`config.mk`:
```
export PLATFORM = asap7
export DESIGN_NAME = cpu_run_ctrl
export DESIGN_NICKNAME = d
export VERILOG_FILES = /design/src/rtl/cpu_run_ctrl.sv
export SDC_FILE = /design/constraint.sdc
export NUM_CORES = 1
export LEC_CHECK = 0
export BUFFER_PORTS_ARGS = -buffer_cell BUFx2_ASAP7_75t_R
export CORE_UTILIZATION = 53
export CORNER = TC
export DETAILED_ROUTE_END_ITERATION = 10
export HOLD_SLACK_MARGIN = 5.0
export PLACE_DENSITY = 0.78
export SYNTH_ARGS = -nofsm -noshare
export SYNTH_HDL_FRONTEND = slang
export SYNTH_SLANG_ARGS = --single-unit
```
`constraint.sdc`:
```
# times in ps, capacitances in fF
create_clock -name clock -period 765 [get_ports clock]
set_clock_uncertainty 5 [all_clocks]
set_input_delay 114.75 -clock clock [delete_from_list [all_inputs] [get_ports clock]]
set_output_delay 114.75 -clock clock [all_outputs]
set_load 2 [all_outputs]
```
`src/rtl/cpu_run_ctrl.sv`:
```
// cpu_run_ctrl
//
// Run controller for the Gameboy CPU core. Holds the CPU in reset, releases
// it for a run, loads IE at the first run cycle, injects an IF value on a
// programmed cycle, and stops on halt or a cycle limit. Accumulates a
// rotate/xor signature over CPU memory writes.
//
// Optional feature macro: CPU_RUN_TRACE_EN
//   defined   -> circular instruction-trace buffer of TRACE_DEPTH bytes
//   undefined -> no buffer; trace_data and trace_fill are constant 0
//
// Ports
//   clock, reset            system clock, async active-low reset
//   start                   one-cycle run request (honoured in IDLE/DONE)
//   timeout, irq_at,
//   irq_vec, ie_vec         run configuration, latched on start
//   cpu_halt, cpu_mem_we,
//   cpu_addr, cpu_data      CPU status and write bus observation
//   cpu_instr, instr_valid  instruction fetch observation (trace)
//   cpu_reset               active-high CPU reset
//   IF_in/IF_load,
//   IE_in/IE_load           interrupt register load strobes and values
//   busy, done, timed_out   run status
//   cycles                  RUN cycles elapsed (saturating)
//   wr_sig, wr_count        write signature and write count
//   trace_idx/trace_data    trace read port (0 = newest), combinational
//   trace_fill              number of valid trace entries
//
// state | meaning
// ------+----------------------------------------------------------
// IDLE  | no run; CPU held in reset
// HOLD  | CPU reset asserted for RST_CYCLES cycles
// RUN   | CPU running; cycle counting, interrupt injection
// DRAIN | one extra cycle so a final write after halt is captured
// DONE  | results held until next start

module cpu_run_ctrl #(
    parameter int CNT_W       = 32,
    parameter int RST_CYCLES  = 2,
    parameter int TRACE_DEPTH = 16,
    localparam int IDX_W      = $clog2(TRACE_DEPTH)
) (
    input  logic               clock,
    input  logic               reset,
    input  logic               start,
    input  logic [CNT_W-1:0]   timeout,
    input  logic [CNT_W-1:0]   irq_at,
    input  logic [4:0]         irq_vec,
    input  logic [4:0]         ie_vec,
    input  logic               cpu_halt,
    input  logic               cpu_mem_we,
    input  logic [15:0]        cpu_addr,
    input  logic [7:0]         cpu_data,
    input  logic [7:0]         cpu_instr,
    input  logic               instr_valid,
    output logic               cpu_reset,
    output logic [4:0]         IF_in,
    output logic [4:0]         IE_in,
    output logic               IF_load,
    output logic               IE_load,
    output logic               busy,
    output logic               done,
    output logic               timed_out,
    output logic [CNT_W-1:0]   cycles,
    output logic [15:0]        wr_sig,
    output logic [15:0]        wr_count,
    input  logic [IDX_W-1:0]   trace_idx,
    output logic [7:0]         trace_data,
    output logic [IDX_W:0]     trace_fill
);

    localparam int HOLD_W = (RST_CYCLES > 1) ? $clog2(RST_CYCLES) : 1;

    typedef enum logic [2:0] {
        S_IDLE,
        S_HOLD,
        S_RUN,
        S_DRAIN,
        S_DONE
    } state_t;

    state_t             state;
    state_t             nxt;
    logic               limit_hit;
    logic               start_run;
    logic               if_fire;
    logic               if_fired;
    logic [HOLD_W-1:0]  hold_cnt;
    logic [CNT_W-1:0]   timeout_q;
    logic [CNT_W-1:0]   irq_at_q;
    logic [4:0]         irq_vec_q;
    logic [4:0]         ie_vec_q;
    logic [CNT_W-1:0]   cycles_inc;

    assign start_run  = start && (state == S_IDLE || state == S_DONE);
    assign cycles_inc = (cycles == '1) ? cycles : cycles + CNT_W'(1);

    // IF strobe is registered, so it is raised on the edge into the cycle
    // whose index equals irq_at.
    assign if_fire = (state == S_RUN) && (nxt == S_RUN) && !if_fired &&
                     (irq_at_q != '0) && (cycles_inc == irq_at_q);

    always_ff @(posedge clock or negedge reset) begin
        if (!reset) state <= S_IDLE;
        else        state <= nxt;
    end

    always_comb begin
        nxt       = state;
        limit_hit = 1'b0;
        case (state)
            S_IDLE, S_DONE: if (start) nxt = S_HOLD;
            S_HOLD:         if (hold_cnt == '0) nxt = S_RUN;
            S_RUN: begin
                if (cpu_halt) begin
                    nxt = S_DRAIN;
                end else if (timeout_q != '0 && cycles == timeout_q - CNT_W'(1)) begin
                    nxt       = S_DONE;
                    limit_hit = 1'b1;
                end
            end
            S_DRAIN:        nxt = S_DONE;
            default:        nxt = S_IDLE;
        endcase
    end

    always_ff @(posedge clock or negedge reset) begin
        if (!reset) begin
            cpu_reset <= 1'b1;
            busy      <= 1'b0;
            done      <= 1'b0;
            IE_load   <= 1'b0;
            IE_in     <= 5'h00;
            IF_load   <= 1'b0;
            IF_in     <= 5'h00;
            if_fired  <= 1'b0;
            hold_cnt  <= '0;
            timeout_q <= '0;
            irq_at_q  <= '0;
            irq_vec_q <= 5'h00;
            ie_vec_q  <= 5'h00;
            cycles    <= '0;
            timed_out <= 1'b0;
            wr_sig    <= 16'h0000;
            wr_count  <= 16'h0000;
        end else begin
            cpu_reset <= (nxt == S_IDLE) || (nxt == S_HOLD);
            busy      <= (nxt == S_HOLD) || (nxt == S_RUN) || (nxt == S_DRAIN);
            done      <= (nxt == S_DONE);

            IE_load   <= (state == S_HOLD) && (nxt == S_RUN);
            IE_in     <= ((state == S_HOLD) && (nxt == S_RUN)) ? ie_vec_q : 5'h00;
            IF_load   <= if_fire;
            IF_in     <= if_fire ? irq_vec_q : 5'h00;

            if (start_run) begin
                hold_cnt  <= HOLD_W'(RST_CYCLES - 1);
                timeout_q <= timeout;
                irq_at_q  <= irq_at;
                irq_vec_q <= irq_vec;
                ie_vec_q  <= ie_vec;
                cycles    <= '0;
                timed_out <= 1'b0;
                wr_sig    <= 16'h0000;
                wr_count  <= 16'h0000;
                if_fired  <= 1'b0;
            end else begin
                if (state == S_HOLD && hold_cnt != '0)
                    hold_cnt <= hold_cnt - HOLD_W'(1);
                if (state == S_RUN)
                    cycles <= cycles_inc;
                if (limit_hit)
                    timed_out <= 1'b1;
                if (if_fire)
                    if_fired <= 1'b1;
                if ((state == S_RUN || state == S_DRAIN) && cpu_mem_we) begin
                    wr_sig <= {wr_sig[14:0], wr_sig[15]} ^ cpu_addr ^ {8'h00, cpu_data};
                    if (wr_count != 16'hFFFF)
                        wr_count <= wr_count + 16'h0001;
                end
            end
        end
    end

`ifdef CPU_RUN_TRACE_EN
    logic [7:0]       trace_mem [TRACE_DEPTH];
    logic [IDX_W-1:0] trace_wp;
    logic [IDX_W:0]   fill_q;
    logic [IDX_W-1:0] rd_addr;

    // Storage needs no reset; validity is tracked by fill_q.
    always_ff @(posedge clock) begin
        if (state == S_RUN && instr_valid)
            trace_mem[trace_wp] <= cpu_instr;
    end

    always_ff @(posedge clock or negedge reset) begin
        if (!reset) begin
            trace_wp <= '0;
            fill_q   <= '0;
        end else if (start_run) begin
            trace_wp <= '0;
            fill_q   <= '0;
        end else if (state == S_RUN && instr_valid) begin
            trace_wp <= trace_wp + IDX_W'(1);
            if (fill_q != (IDX_W+1)'(TRACE_DEPTH))
                fill_q <= fill_q + (IDX_W+1)'(1);
        end
    end

    // Index 0 is the entry just behind the write pointer; wraps modulo depth.
    assign rd_addr    = trace_wp - IDX_W'(1) - trace_idx;
    assign trace_data = ({1'b0, trace_idx} < fill_q) ? trace_mem[rd_addr] : 8'h00;
    assign trace_fill = fill_q;
`else
    logic trace_unused;
    assign trace_unused = ^{cpu_instr, instr_valid, trace_idx};
    assign trace_data   = 8'h00;
    assign trace_fill   = '0;
`endif

endmodule

```
# Word level (Yosys, flattened, before mapping)
# Index checks and enable logic that the tools add are counted.
# classes
reduce_logical	27
eq_ne	12
bitwise_logic	2
mux	24
addsub	4
# ops
op	n
2-to-1 mux 32 bit	3
2-to-1 mux 16 bit	5
== test 32 bit	2
nonzero test 32 bit	2
adder 32 x 1 -> 32 bit, second input constant	1
== test 32 bit, second input constant	1
subtractor 32 x 1 -> 32 bit, second input constant	1
adder 16 x 1 -> 16 bit, second input constant	1
inequality test 16 bit, second input constant	1
bitwise XOR 16 bit	1
bitwise XOR 16 x 8 -> 16 bit	1
== test 3 x 2 -> 1 bit, second input constant	4
2-to-1 mux 3 bit	4
case mux 3 bit (4 select lines)	1
nonzero test 2 bit	6
2-to-1 mux 5 bit	2
logical AND 1 bit	9
2-to-1 mux 1 bit	9
== test 3 x 1 -> 1 bit, second input constant	2
== test 3 bit, second input constant	2
zero test 3 bit	2
logical OR 1 bit	5
AND reduction 2 bit	1
OR reduction 2 bit	1
other kinds (2)	2
# totals
register_bits	159

# Depth between registers and ports, before layout
# logic_depth
ltp_word	13
depth_mapped	14

# Worst setup path before layout
# Ideal clock, no wire load.
# synth_path
kind	register to register
startpoint	reg cycles[7]
endpoint	reg if_fired
slack_ps	254.3
path_stages_with_launch	14
setup_ps	26.3
period_less_slack_ps	510.7
t_arrival_ps	479.4
n_path_buf	4
cell_sequence	DFFASRHQNx1 -> OR5x1 -> BUFx3 -> OR2x2 -> BUFx3 -> OR4x1 -> BUFx6f -> NAND2x1 -> OAI22x1 -> OR5x1 -> OR5x1 -> OR5x1 -> BUFx6f -> AOI21x1
# synth_via
elab_chain_len	11
word_cells_on_any_way	15
classes_between	1 x add/sub; 4 x eq/ne; 4 x mux; 6 x reduce/logical
# synth_rtl
item	line_no	source
start: declaration	64	output logic [CNT_W-1:0] cycles,
start signal: assignment	171	cycles <= cycles_inc;
parallel branches: the longest is 9 deep, another holds adder 32 x 1 -> 32 bit	--	
logical AND 1 bit *	101	(irq_at_q != '0) && (cycles_inc == irq_at_q);
nonzero test 2 bit (no line) *	--	
end signal: assignment	136	if_fired <= 1'b0;
end signal: assignment	166	if_fired <= 1'b0;
end signal: assignment	175	if_fired <= 1'b1;
end: declaration	87	logic if_fired;
# Mark *: on every way between the ends.
# A chain may end at the register's enable or synchronous reset.

# Worst setup path in the final report
# layout_path
startpoint	reg cycles[12]
endpoint	reg if_fired
# Same word-level chain as after synthesis.

==> impl_metrics.ini <==
[routing]
vias = 10700
vias_per_cell = 7.45
drt_wl_total_um = 3140
drt-pass1-iter-count = 4
drtIter0Drc = 370
drcViolationCount = 0
ant_nets = 0
wl_per_cell_um = 2.19

[floorplan]
die_area_um2 = 339
rows = 60
die_w_um = 18.4
die_y_um = 18.4
coreArea_um2 = 265
initial_utilization_pct = 53.8
io-pin-count = 209

[setup_path]
worst-path-max-fanout = 15
cpMostUsedCell = OR5x1
reg2reg_slack_ps = 122
cp_data_arrival_time_ps = 696
max_stage_delay_ps = 98
cp_top_family = simple AND/OR/NAND/NOR gates
crit_slowest_cell = OR4x1
worstSetupPathType = flip-flop to flip-flop
rr_startpoint = cycles[12]
cp.required_ps = 818
cp-end-kind = flip-flop
worstRegToRegCells = 9
r2r-end = if_fired
worst_setup_path_start_kind = flip-flop
cp.buffers_inverters = 0
path_cells = OR4x1 > OR3x1 > OR4x1 > AND3x1 > OA21x2 > OR5x1 > OR5x1 > OR5x1 > AOI21x1

[global_routing]
grt_pass1_wl_um = 4870
grt-ovfl-total = 0
track_usage_pct = 11.1
grt_pass1_vias = 9440
grt_max_degree = 128

[cts]
cts_htree_levels = 4
cts_max_path_buffers = 2
clk_pin_slew_ps = 23
holdBufCountCts = 0
worstSkewPairLatency_ps = 87
cts_sinks = 158
cts_tree = built
post-cts-setup-buffer-count = 0
cts-resized-gates = 0
cts_made_buffers = 17
cts_root_buffer = BUFx4

[sta]
finalHoldViolCount = 0
min_period_ps = 643
rsz0062_at_grt = false
tns_ps = 0
fmax_mhz = 1560
setup_violations = 0
drv_slew = 0
worst_pin_slew_ps = 266
finalCritPeriodShare_pct = 84.0
max-slew-margin-rel_pct = 16.9
setup_slack_ps = 122

[run]
maxCapViolCount = 0

[placed_design]
pre_cts_slack_ps = 138
globalplace.congestion = 0.591
place_hpwl_um = 2350
io_buffers = 182
dp_cells = 1403

[final_layout]
synthToLayoutAreaGrowth_pct = 17.9
diodes = 0
nets = 1418
layout_common_cells = 182 x BUFx2, 158 x DFFASRHQNx1, 158 x TIEHIx1, 111 x AO21x1, 102 x INVx1
regArea_um2 = 59.9
final_common_cell = BUFx2
fin_cells = 1435
fillers = 1429
layout-drive-gt1-share_pct = 33.0
multi_input_area_um2 = 72.8

[power]
clkPwrFrac_pct = 18.2
combPwrFrac_pct = 44.9
power.leakage_nw = 117
total_power_mw = 1.18
powerDensity_nw_per_um2 = 7030
p_int_mw = 0.704
ir_drop_v = 0.00259
power_frac_seq_pct = 36.9
power_switching_mw = 0.478
p_sw_share_pct = 40.4

[synth]
synthFlopType = DFFASRHQNx1
synthTopCellsByArea = DFFASRHQNx1 42%, XNOR2x2 7.4%, AO21x1 6.8%
async_flop_share_pct = 100
synthDistinctLibCells = 37
yosys_warnings = 1
ys_seq_area_share_pct = 42.0
yosys.area.top_type = DFFASRHQNx1
netlist.area_leader.share_pct = 42.0
syn-cell-area_um2 = 143
synth_seq_cells = 158
synthCells = 996
synth.avg_cell_area_um2 = 0.143

[worst_hold_path]
hold_path_class = primary input to async pin

[outcome]
status = complete, no violations
[how the worst max path moves through the flow]
stage	startpoint	endpoint	cells after the start
after floorplan	cycles[7]	if_fired	13
after global placement	cycles[12]	if_fired	9
after detailed placement	cycles[12]	if_fired	9
after CTS	cycles[12]	if_fired	9
after global routing	cycles[12]	if_fired	9
final	cycles[12]	if_fired	9
[kinds of logic (layout without fill, tap and decap cells)]
group | Yosys count | after routing | synth area share [%]
simple gates | 318 | 318 | 21.0
other cells | 2 | 171 | 0.0613
buf+inv | 172 | 322 | 6.91
flops | 158 | 158 | 42.0
compound gates | 241 | 241 | 18.2
xor+xnor | 105 | 105 | 11.8
[stage by stage]
stage | area (µm²) | hold WS (ps) | utilization, %
after detailed placement | 162 | 52.1 | 61.1
after CTS | 168 | 39.7 | 63.5
final | 168 | 28.8 | 63.5
after global placement | 162 | 51.6 | 61.1
after floorplan | 150 | 50.1 | -
after global routing | 168 | 35.2 | 63.5
[final cells by class]
type / instances / share of cell area [%]
clock buffer: 18 / 2.05
clock inverter: 14 / 1.65
inverter: 103 / 2.69
multi-input combinational: 664 / 43.3
sequential: 158 / 35.6
tap: 120 / 2.08
tie: 171 / 4.45
timing repair buffer: 187 / 8.20
[Yosys cell counts, types with 2 or more instances]
cell type	number
DFFASRHQNx1	158
AO21x1	111
INVx1	102
NOR2x1	79
XNOR2x2	66
BUFx2	60
XOR2x2	39
AND3x1	38
OR3x1	33
AND4x1	31
NAND2x1	31
AND2x2	30
OA21x2	28
OAI21x1	27
OAI22x1	26
OR2x2	21
OR4x1	21
OA211x2	20
AOI21x1	12
AND5x1	11
OR5x1	11
AO32x1	7
BUFx3	6
NOR2x2	5
NOR3x1	4
BUFx6f	3
NAND3x1	3
AO221x1	2
AO31x2	2
AOI211x1	2
[power by group through the flow]
| stage | logic, mW | clock network (mW) | registers (mW) |
|---|---|---|---|
| final | 0.530 | 0.215 | 0.437 |
| after global routing | 0.552 | 0.224 | 0.443 |
| after CTS | 0.528 | 0.217 | 0.435 |
| after detailed placement | 0.526 | 0 | 0.439 |
| after global placement | 0.520 | 0 | 0.439 |
| after floorplan | 0.472 | 0 | 0.411 |
[state kept, by name (all words and copies together), names as in the netlist]
signal     count
cycles        32
irq_at_q      32
timeout_q     32
wr_count      16
wr_sig        16
IE_in          5
IF_in          5
ie_vec_q       5
irq_vec_q      5
state          2
IE_load        1
IF_load        1
busy           1
cpu_reset      1
done           1
hold_cnt       1
if_fired       1
timed_out      1
[per-layer routing]
layer	wire length, µm	global-route usage, %	up-vias
M7	0	0	-
M6	0	0	0
M5	124	3.05	0
M4	366	3.49	141
M3	1500	21.2	836
M2	1150	26.8	5885
M1	-	-	3830
Note: power is estimated with default switching activity, not from simulation.
